===== config.mk =====
export PLATFORM = asap7
export DESIGN_NAME = mmio_uart_tx
export DESIGN_NICKNAME = d
export VERILOG_FILES = /design/src/rtl/mmio_uart_tx.sv
export SDC_FILE = /design/constraint.sdc
export NUM_CORES = 1
export LEC_CHECK = 0
export CELL_PAD_IN_SITES_DETAIL_PLACEMENT = 1
export CELL_PAD_IN_SITES_GLOBAL_PLACEMENT = 2
export CORE_AREA = 1.2 1.2 15.6 10.1
export CORNER = BC
export CTS_CLUSTER_SIZE = 16
export DETAILED_ROUTE_END_ITERATION = 10
export DIE_AREA = 0 0 16.8 11.3
export DONT_BUFFER_PORTS = 1
export PLACE_DENSITY = 0.85
export SYNTH_ARGS = -nofsm -noshare
export SYNTH_HDL_FRONTEND = slang
export SYNTH_SLANG_ARGS = --single-unit

===== constraint.sdc =====
# times in ps, capacitances in fF
create_clock -name clk -period 310 [get_ports clk]
set_input_delay 46.5 -clock clk [delete_from_list [all_inputs] [get_ports clk]]
set_output_delay 46.5 -clock clk [all_outputs]
set_load 5 [all_outputs]

===== src/rtl/mmio_uart_tx.sv =====
// Memory-mapped 8N1 UART transmitter: TX FIFO, combinational STATUS read.
// Ports: clk, reset, memWrite, dataAddress, storeData, readData, hit, txd.
module mmio_uart_tx #(
  parameter logic [31:0] BASE_ADDR    = 32'h0000_0100,
  parameter int          CLKS_PER_BIT = 16,
  parameter int          FIFO_DEPTH   = 4
) (
  input  logic        clk,
  input  logic        reset,
  input  logic        memWrite,
  input  logic [31:0] dataAddress,
  input  logic [31:0] storeData,
  output logic [31:0] readData,
  output logic        hit,
  output logic        txd
);

  localparam int PW = $clog2(FIFO_DEPTH);
  localparam int CW = PW + 1;
  localparam int BW = $clog2(CLKS_PER_BIT);

  localparam logic [CW-1:0] FULL_CNT = CW'(FIFO_DEPTH);
  localparam logic [BW-1:0] BAUD_END = BW'(CLKS_PER_BIT - 1);

  typedef enum logic [1:0] {
    IDLE,
    START,
    DATA,
    STOP
  } state_t;

  state_t        state;
  logic [BW-1:0] baud;
  logic [2:0]    bitcnt;
  logic [7:0]    shift;

  logic [7:0]    mem [FIFO_DEPTH];
  logic [PW-1:0] wptr;
  logic [PW-1:0] rptr;
  logic [CW-1:0] count;
  logic          overflow;

  logic       full;
  logic       empty;
  logic       busy;
  logic       baud_last;
  logic [1:0] off;
  logic       wr_tx;
  logic       wr_stat;
  logic       push;
  logic       drop;
  logic       pop;
  logic [7:0] head;

  logic unused_bits;
  assign unused_bits = ^{dataAddress[1:0], storeData[31:8]};

  assign hit       = dataAddress[31:4] == BASE_ADDR[31:4];
  assign off       = dataAddress[3:2];
  assign full      = count == FULL_CNT;
  assign empty     = count == '0;
  assign busy      = state != IDLE;
  assign baud_last = baud == BAUD_END;

  assign wr_tx   = hit && memWrite && off == 2'd0;
  assign wr_stat = hit && memWrite && off == 2'd1;
  // Full is judged before the edge: a pop on the same edge does not rescue it.
  assign push    = wr_tx && !full;
  assign drop    = wr_tx && full;

  // Pop from IDLE, or at the end of STOP so frames run back-to-back.
  assign pop  = !empty && (state == IDLE ||
                (state == STOP && baud_last));
  assign head = mem[rptr];

  always_comb begin
    readData = '0;
    if (hit) begin
      unique case (1'b1)
        off == 2'd1:
          readData = {24'd0, 4'(count), overflow, empty, full, busy};
        default:
          readData = '0;
      endcase
    end
  end

  always_ff @(posedge clk) begin
    if (push) begin
      mem[wptr] <= storeData[7:0];
    end
  end

  always_ff @(posedge clk) begin
    if (reset) begin
      wptr     <= '0;
      rptr     <= '0;
      count    <= '0;
      overflow <= 1'b0;
    end else begin
      if (push) wptr <= wptr + 1'b1;
      if (pop)  rptr <= rptr + 1'b1;
      if (push && !pop)      count <= count + 1'b1;
      else if (pop && !push) count <= count - 1'b1;
      // Setting wins over a same-edge STATUS clear.
      if (drop)         overflow <= 1'b1;
      else if (wr_stat) overflow <= 1'b0;
    end
  end

  always_ff @(posedge clk) begin
    if (reset) begin
      state  <= IDLE;
      txd    <= 1'b1;
      baud   <= '0;
      bitcnt <= '0;
      shift  <= '0;
    end else begin
      unique case (state)
        IDLE: begin
          txd <= 1'b1;
          if (!empty) begin
            shift  <= head;
            bitcnt <= '0;
            baud   <= '0;
            txd    <= 1'b0;
            state  <= START;
          end
        end
        START: begin
          if (baud_last) begin
            baud  <= '0;
            txd   <= shift[0];
            state <= DATA;
          end else begin
            baud <= baud + 1'b1;
          end
        end
        DATA: begin
          if (baud_last) begin
            baud   <= '0;
            shift  <= {1'b0, shift[7:1]};
            bitcnt <= bitcnt + 1'b1;
            if (bitcnt == 3'd7) begin
              txd   <= 1'b1;
              state <= STOP;
            end else begin
              txd <= shift[1];
            end
          end else begin
            baud <= baud + 1'b1;
          end
        end
        STOP: begin
          if (baud_last) begin
            baud <= '0;
            if (!empty) begin
              shift  <= head;
              bitcnt <= '0;
              txd    <= 1'b0;
              state  <= START;
            end else begin
              txd   <= 1'b1;
              state <= IDLE;
            end
          end else begin
            baud <= baud + 1'b1;
          end
        end
        default: state <= IDLE;
      endcase
    end
  end

endmodule


==> impl_results.md, run 1 <==
- Status: finished, final reports clean
- Root Buffer: BUFx4
- Hold Path Class: in -> reg
- Adder-Cell Fraction of Synth Area: 0%
- PortBufs: 0
- R2r worst-path depth: 5
- Clock Path Buffers: 2
- WL final: approximately 900 um
- Critical Path AT: 212 ps
- CORE AREA: 124 sq um
- Peak supply drop: 0.00417 V
- Setup tns final: 0 ps
- CTS buffer count: 9
- Final hold violation count: 0
- Max Fanout on Critical Path: 8
- RSZ-0062 raised after global routing: false
- HP Start: storeData[6]
- CP peak stage delay: 44 ps
- Period minus WS final: 258 ps
- Largest net degree at the start of global routing: 22
- ANT nets after route: 0
- Overflow after GRT: 0
- Initial core utilization: between 30% and 40%
- DRC errors left: 0
- Sequential cell area: 17.5 sq um
- Routed len/inst: slightly below 2 um
- CP max stage cell: OR3x1
- Req. time, crit path: roughly 260 ps
- Final cell count without fillers: 463
- Synthesized area: approximately 47 sq um
- Share of layout cells above drive strength 1: 26.6%
- Site Rows: 32
- Compound-cell area share of the yosys netlist: between 20 and 25%
- Multi-input logic area: 24.1 sq um
- Nets@finish: 461
- Final Wtd Congestion: 0.548
- Number of cells on the critical path: 5
- Period utilisation layout: between 80 and 90%
- Top delay family on crit path: simple AND/OR/NAND/NOR gates
- Leakage Power: 31.7 nW
- Die area: 190 sq um
- TritonCTS clock tree: done
- Number of filler cells placed in the layout: just under 800
- Total of warnings raised by yosys: 1
- Die W: 16.8 um
- Unique masters post-synth: 29
- Top-Level Pins: between 100 and 150
- Hold EP: mem[0][6]$_DFFE_PP_
- GRT Total Usage: under 10%
- Worst Setup Start Kind: input pin
- Yosys reg bits: 60
- Clock Sinks: 60
- Simple-gate share of the synthesized area: 28.7%
- Most frequent CP cell: OR3x1
- Reg2reg start: count[0]$_SDFFE_PP0P_
- Worst path cell trace: OR4x1 > OR5x1 > OR3x1 > OR3x1 > NOR2x1
- H-tree levels: 3
- Post-DP HPWL: roughly 670 um
- Clock transition at the registers of the reported paths: between 15 and 20 ps
- FF-to-FF End: mem[2][6]$_DFFE_PP_
- Post-CTS Resized: 0
- Max transition margin: 64.1%
- F_max: 3.87 GHz
- Worst Max-Slew Pin Slew: 115 ps
- Number of global-route vias before repair: 3,099
- Pwr/cell area: 19,000 nW/um^2
- Sequential share of the synthesized area: 36.9%
- First drt pass iteration count: 3
- Max Cap Viol: 0
- Avg Synthesized Cell Area: 0.121 sq um
- Vias: 3,172
- Die H: 11.3 um
- Dpl cells: 437
- Worst Setup End Kind: output pin
- Syn Inst Count: 391
- Main combinational cell family by area after synthesis: simple AND/OR/NAND/NOR gates
- CP Buf/Inv Count: 0
- CP Class: in -> out
- Worst Skew: 2.57 ps
- 1st-iter DRT viols: 48
- N_diodes: 0
- First-pass GRT wire length: 1460 um
- Max-slew violation count: 0
- Avg Vias per Cell: 6.85
- Clock latency on the worst-skew pair: 46 ps
- Area grow syn2layout: 4.09%
- WHS Path Cells: 1
- R2r setup slk: 73 ps
- Final setup vio count: 0
- Xor/xnor share of the synthesized area: 2.03%
==> report_power, final <==
group	switching (mW)	leakage, nW	total (mW)	internal, mW
Sequential	0.0417	8.50	0.395	0.353
Clock	0.112	1.54	0.254	0.142
Combinational	0.146	21.6	0.289	0.144
==> final cells by class <==
cell class,count,area share [%]
inverter,43,3.81
clock inverter,2,0.296
tap,64,3.78
timing repair buffer,13,2.01
clock buffer,14,3.61
sequential,60,35.5
multi-input combinational,242,48.8
tie,25,2.22
==> through the flow <==
step	area [sq um]	util, %	hold WS [ps]	power [mW]	setup WS [ps]
floorplan	48.4	-	40.6	0.682	61.1
global placement	46.7	37.7	41.8	0.689	49.1
detailed placement	46.7	37.7	42.0	0.691	47.4
CTS	48.7	39.4	0.859	0.941	49.2
global route	49.3	39.9	-0.000902	0.973	45.9
finish	49.3	39.9	3.11	0.939	51.9
==> cells in the mapped netlist <==
| master | n | area [sq um] |
|---|---|---|
| BUFx2 | 39 | 2.84 |
| BUFx6f | 3 | 0.437 |
| NAND2x1 | 64 | 5.60 |
| OAI21x1 | 5 | 0.583 |
| AOI22x1 | 1 | 0.146 |
| OR2x2 | 1 | 0.0875 |
| OR3x1 | 25 | 2.19 |
| AO21x1 | 14 | 1.22 |
| XNOR2x2 | 6 | 0.962 |
| AND4x1 | 1 | 0.102 |
| INVx1 | 43 | 1.88 |
| AO32x1 | 1 | 0.117 |
| AND2x2 | 12 | 1.05 |
| DFFHQNx1 | 60 | 17.5 |
| AOI211x1 | 4 | 0.700 |
| NAND2x2 | 1 | 0.146 |
| TIELOx1 | 1 | 0.0437 |
| OA21x2 | 38 | 3.88 |
| OA211x2 | 17 | 1.98 |
| BUFx3 | 1 | 0.0875 |
| AND3x1 | 11 | 0.962 |
| AOI21x1 | 5 | 0.583 |
| OR5x1 | 8 | 0.933 |
| OA33x2 | 1 | 0.146 |
| OA22x2 | 1 | 0.146 |
| NAND3x1 | 1 | 0.160 |
| NOR2x1 | 12 | 1.05 |
| OR4x1 | 13 | 1.33 |
| BUFx12f | 2 | 0.525 |
==> placed cells by master (no fill, tap or decap) <==
master	instances
OR5x1	8
NAND2x1	64
INVx1	43
XNOR2x2	6
DFFHQNx1	60
OAI21x1	5
OR2x2	1
TIELOx1	25
AOI211x1	4
NOR2x1	12
AND4x1	1
OA22x2	1
AOI22x1	1
BUFx4f	3
OR3x1	25
AND2x2	12
AND3x1	11
BUFx2	11
OA211x2	17
OA21x2	38
AO32x1	1
AOI21x1	5
AO21x1	14
OA33x2	1
INVx3	2
NAND3x1	1
BUFx4	9
BUFx24	1
BUFx3	3
OR4x1	13
NAND2x2	1
==> state kept, by name (all words and copies together) (netlist names), named ones only <==
name	count
rptr	2
count	3
overflow	1
state	2
baud	4
bitcnt	3
wptr	2
txd	1
shift	8
mem	32
==> worst max-delay path by stage <==
stage | startpoint | end | slack, ps
after floorplan | dataAddress[24] | mem[3][6]$_DFFE_PP_ | 61
after global placement | dataAddress[24] | mem[3][5]$_DFFE_PP_ | 49
after detailed placement | dataAddress[21] | mem[3][4]$_DFFE_PP_ | 47
after CTS | dataAddress[9] | readData[5] | 49
after global routing | dataAddress[9] | readData[0] | 46
final | dataAddress[9] | readData[5] | 52
==> logic make-up after synthesis <==
group	after synthesis
AO/OA/AOI/OAI	87
XOR/XNOR	6
buffers and inverters	88
flip-flops	60
other	1
AND/OR/NAND/NOR	149
==> layer usage <==
layer	vias up	track usage [%]	routed length (um)
M1	1272	-	-
M2	1683	12.8	395
M3	170	10.2	370
M4	47	4.27	104
M5	0	2.06	43
M6	0	0	0
M7	-	0	0
==> repair_timing <==
item | 4_1_cts | 5_1_grt
hold buffers | 1 | 9
setup buffers | 0 | 0
endpoints found under the hold margin | 8 | 26
(Power assumes the default switching activity.)
==> inputs of run 2 (changes only) <==
- clock period: 310 -> 250 ps (I/O delays scaled with it)
==> impl_results.md, run 2 (same netlist as run 1, synthesis figures left out) <==
- Status: finished, final reports clean
- ANT nets after route: 0
- Setup tns final: 0 ps
- Routed M3 length: 388 um
- Req. time, crit path: 213 ps
- Root Buffer: BUFx4
- Hold WS: 2.06 ps
- Hold Path Class: in -> reg
- 1st-iter DRT viols: 68
- Critical Path AT: 202 ps
- Die area: 190 sq um
- Largest net degree at the start of global routing: 27
- Power Total: approximately 1.2 mW
- Max-slew violation count: 0
- Worst Skew: 2.50 ps
- Final setup vio count: 0
- Number of global-route vias before repair: roughly 3,100
- H-tree levels: 3
- R2r worst-path depth: 6
- Worst Setup End Kind: output pin
- Top-Level Pins: 101
- Pwr/cell area: 23,800 nW/um^2
- Worst path cell trace: OR4x1 > OR5x1 > OR3x1 > OR3x1 > NOR2x1
- Clock Path Buffers: 2
- R2r setup slk: 37 ps
- FF-to-FF End: state[0]$_SDFFE_PP0P_
- N_diodes: 0
- Max transition margin: between 70% and 80%
- Share of layout cells above drive strength 1: 27.1%
- Commonest non-fill, non-tap cell in the layout: NAND2x1
- Die W: 16.8 um
- M2 WL: 387 um
- Clock transition at the registers of the reported paths: 15 ps
- Post-DP HPWL: 673 um
- Peak supply drop: 0.00789 V
- Period utilisation layout: 95.8%
- Die H: 11.3 um
- TritonCTS clock tree: done
- Nets@finish: 465
- Most frequent CP cell: OR3x1
- Sequential cell area: 17.5 sq um
- CORE AREA: 124 sq um
- HP Start: memWrite
- Clock latency on the worst-skew pair: between 40 and 50 ps
- Most frequent cells in the layout: NAND2x1, DFFHQNx1, INVx1
- Area grow syn2layout: 5.32%
- Worst setup endpoint: readData[3]
- M4 WL: 102 um
- Top reg by flops: mem
- Reg2reg start: baud[0]$_SDFFE_PP0P_
- RSZ-0062 raised after global routing: false
- CP Class: in -> out
- Period minus WS final: 239 ps
- Multi-input logic area: 24.1 sq um
- DRC errors left: 0
- Leakage Power: around 33 nW
- Max Fanout on Critical Path: 8
- Final cell count without fillers: 466
- Overflow after GRT: 0
- Critical path launch point: dataAddress[9]
- PortBufs: 0
- CP peak stage delay: 44 ps
- Vias: 3,167
- First drt pass iteration count: 3
- Worst Max-Slew Pin Slew: 86.6 ps
- Clock Sinks: 60
- Worst Setup Start Kind: input pin
- Max Cap Viol: 0
- Avg Vias per Cell: 6.80
- Max FFs per register: 32
- CP max stage cell: OR3x1
- CTS buffer count: 9
- Site Rows: 32
- Util after Layout: between 40% and 50%
- Initial core utilization: between 30% and 40%
- Dpl cells: 442
- F_max: ~4.2 GHz
- Largest registers: mem: 32 flops, shift: 8 flops, baud: 4 flops
- GRT Total Usage: 6.01%
- Final Wtd Congestion: 0.558
- First-pass GRT wire length: 1460 um
- Number of filler cells placed in the layout: 791
- WL final: 921 um
- Routed len/inst: 1.98 um
- Final hold violation count: 0
-- run 2: cell count changes in the layout (fill, tap and decap cells not counted) --
cell    change
BUFx2       -2
BUFx3       +2
BUFx6f      +3
BUFx4f      -1
BUFx12      +1
-- run 2: power by group --
| group | internal [mW] | switching [mW] | leakage, nW |
|---|---|---|---|
| Clock | 0.189 | 0.139 | 1.64 |
| Combinational | 0.185 | 0.188 | 22.7 |
| Sequential | 0.438 | 0.0482 | 8.50 |
| Total | 0.811 | 0.376 | 32.8 |
-- run 2: critical path: cells and delay by family --
kind             cells  cell delay [ps]
and+or+nand+nor      5              162
-- run 2: worst min path at each step --
stage | end | slack, ps | cells after the start
after floorplan | shift[6]$_SDFFE_PP0P_ | 41 | 1
after global placement | baud[3]$_SDFFE_PP0P_ | 35 | 1
after detailed placement | shift[7]$_SDFFE_PP0P_ | 36 | 1
after CTS | overflow$_SDFFE_PP0P_ | 0.8 | 3
after global routing | overflow$_SDFFE_PP0P_ | 0.4 | 3
final | overflow$_SDFFE_PP0P_ | 2 | 3
-- run 2: cell type report --
cell class | count | area share, %
tie | 25 | 2.19
sequential | 60 | 35.1
clock buffer | 13 | 3.65
tap | 64 | 3.74
inverter | 43 | 3.77
multi-input combinational | 242 | 48.2
timing repair buffer | 17 | 3.07
clock inverter | 2 | 0.292
-- run 2: metrics by stage --
stage	area [sq um]	setup WS, ps
6_report	49.9	10.6
5_1_grt	49.9	3.84
4_1_cts	49.9	9.23
3_5_place_dp	47.3	9.15
3_3_place_gp	47.3	10.4
2_1_floorplan	48.4	10.1
-- run 2: repair_timing --
action	in CTS	in global routing
endpoints found under the hold margin	42	0
hold buffers	9	0
gates resized for setup	0	0
setup buffers	0	0
-- run 2: per-layer routing --
metal / GRT usage, % / part of all wire (%) / vias up
M3: 10.7 / 42 / 169
M5: 2.24 / 4.6 / 0
M2: 13.0 / 42 / 1679
M1: - / - / 1279
M6: 0 / 0 / 0
M7: 0 / 0 / -
M4: 3.61 / 11 / 40
==> inputs of run 3 (changes only) <==
- CELL_PAD_IN_SITES_DETAIL_PLACEMENT: 1 -> 0
- CELL_PAD_IN_SITES_GLOBAL_PLACEMENT: 2 -> 1
- CORE_AREA: 1.2 1.2 15.6 10.1 -> 1.2 1.2 14.2 9.2
- DIE_AREA: 0 0 16.8 11.3 -> 0 0 15.4 10.4
==> impl_results.md, run 3 (same netlist as run 1, synthesis figures left out) <==
- Critical Path AT: 202 ps
- Overflow after GRT: 0
- First-pass GRT wire length: 1330 um
- Worst Max-Slew Pin Slew: 85.1 ps
- Max-slew violation count: 0
- Post-CTS Resized: 0
- Status: finished, final reports clean
- Sequential cell area: 17.5 sq um
- M3 Use GR: 11.2%
- PortBufs: 0
- Worst Skew: roughly 3 ps
- Power Total: between 1 and 1.5 mW
- Hold WS: 6.04 ps
- Pre-CTS WS: 10.4 ps
- Most frequent cells in the layout: NAND2x1, DFFHQNx1, INVx1
- Post-route setup slack: roughly 11 ps
- Largest registers: mem: 32 flops, shift: 8 flops, baud: 4 flops
- Hold_buf cts: 9
- Reg2reg start: count[2]$_SDFFE_PP0P_
- GR Util M4: 3.65%
- Top-Level Pins: 101
- Final setup vio count: 0
- R2r setup slk: between 30 and 40 ps
- Setup bufs post-CTS: 0
- DRC errors left: 0
- Die area: around 160 sq um
- Routed len/inst: 1.79 um
- Clock latency on the worst-skew pair: between 40 and 50 ps
- Worst Setup Start Kind: input pin
- Die W: ~15 um
- Share of layout cells above drive strength 1: 27.5%
- TritonCTS clock tree: done
- First drt pass iteration count: 3
- ANT nets after route: 0
- 1st-iter DRT viols: between 50 and 60
- Clock Sinks: 60
- Busiest grt layer: M2
- CORE AREA: between 100 and 150 sq um
- Hold Path Class: in -> reg
- Nets@finish: 466
- F_max: between 4 and 5 GHz
- Top reg by flops: mem
- Initial core utilization: a little under half
- Avg Vias per Cell: between 6 and 7
- Placed inst area: 47.0 sq um
- Leakage Power: 33.1 nW
- Number of global-route vias before repair: ~2,900
- CP Class: in -> out
- Die H: roughly 10 um
- Final Wtd Congestion: around 0.56
- Clock transition at the registers of the reported paths: roughly 17 ps
- N_diodes: 0
- Max FFs per register: 32
- Largest net degree at the start of global routing: 33
- FF-to-FF End: mem[2][6]$_DFFE_PP_
- Site Rows: 29
- Period minus WS final: between 200 and 250 ps
- RSZ-0062 raised after global routing: false
- Vias: 3,167
- Setup tns final: 0 ps
- WHS Path Cells: 3
- Post-DP HPWL: between 500 and 600 um
- Dpl cells: around 440
- Req. time, crit path: 213 ps
- Clock Path Buffers: 2
- Final cell count without fillers: 462
- Peak supply drop: 0.00558 V
- GRT Total Usage: 6.31%
- Period utilisation layout: 95.7%
- Hold EP: bitcnt[1]$_SDFFE_PP0P_
- Number of filler cells placed in the layout: 512
- H-tree levels: 3
- HP Start: reset
- Max transition margin: between 70% and 80%
- Grt M2 use: 14.2%
- CTS buffer count: 9
- Area grow syn2layout: 5.72%
- Commonest non-fill, non-tap cell in the layout: NAND2x1
- Root Buffer: BUFx4
- Pwr/cell area: 24,500 nW/um^2
- Util after Layout: 49.6%
- Post-route design area: 50.1 sq um
- WL final: approximately 830 um
- Multi-input logic area: 24.1 sq um
- Final hold violation count: 0
- R2r worst-path depth: 7
- Max Cap Viol: 0
- Worst Setup End Kind: output pin
- Max Fanout on Critical Path: 8
[run 3: critical path, stage by stage]
cell and delay (ps):
OR4x1 24, OR5x1 36, OR3x1 27, OR3x1 44, NOR2x1 31
[run 3: cell type report]
| type | instances | share of cell area, % |
|---|---|---|
| multi-input combinational | 242 | 48.1 |
| sequential | 60 | 34.9 |
| clock buffer | 12 | 3.81 |
| inverter | 43 | 3.75 |
| tap | 58 | 3.38 |
| timing repair buffer | 18 | 3.08 |
| tie | 25 | 2.18 |
| clock inverter | 4 | 0.815 |
[run 3: worst max path at each step]
stage | to | depth (start not counted) | from
finish | readData[5] | 5 | dataAddress[9]
floorplan | mem[3][6]$_DFFE_PP_ | 9 | dataAddress[24]
global route | readData[5] | 5 | dataAddress[9]
global placement | readData[0] | 5 | dataAddress[9]
CTS | readData[5] | 5 | dataAddress[9]
detailed placement | readData[5] | 5 | dataAddress[9]
[run 3: routing by layer]
metal | routed length (um) | vias to the layer above
M7 | 0 | -
M6 | 0 | 0
M5 | 27 | 0
M4 | 92 | 43
M3 | 352 | 182
M2 | 354 | 1660
M1 | - | 1282
[run 3: report_power, final]
part	switching (mW)	total, mW	internal (mW)
clock network	0.156	0.370	0.214
registers	0.0442	0.482	0.437
logic	0.190	0.374	0.184
total	0.390	1.23	0.835
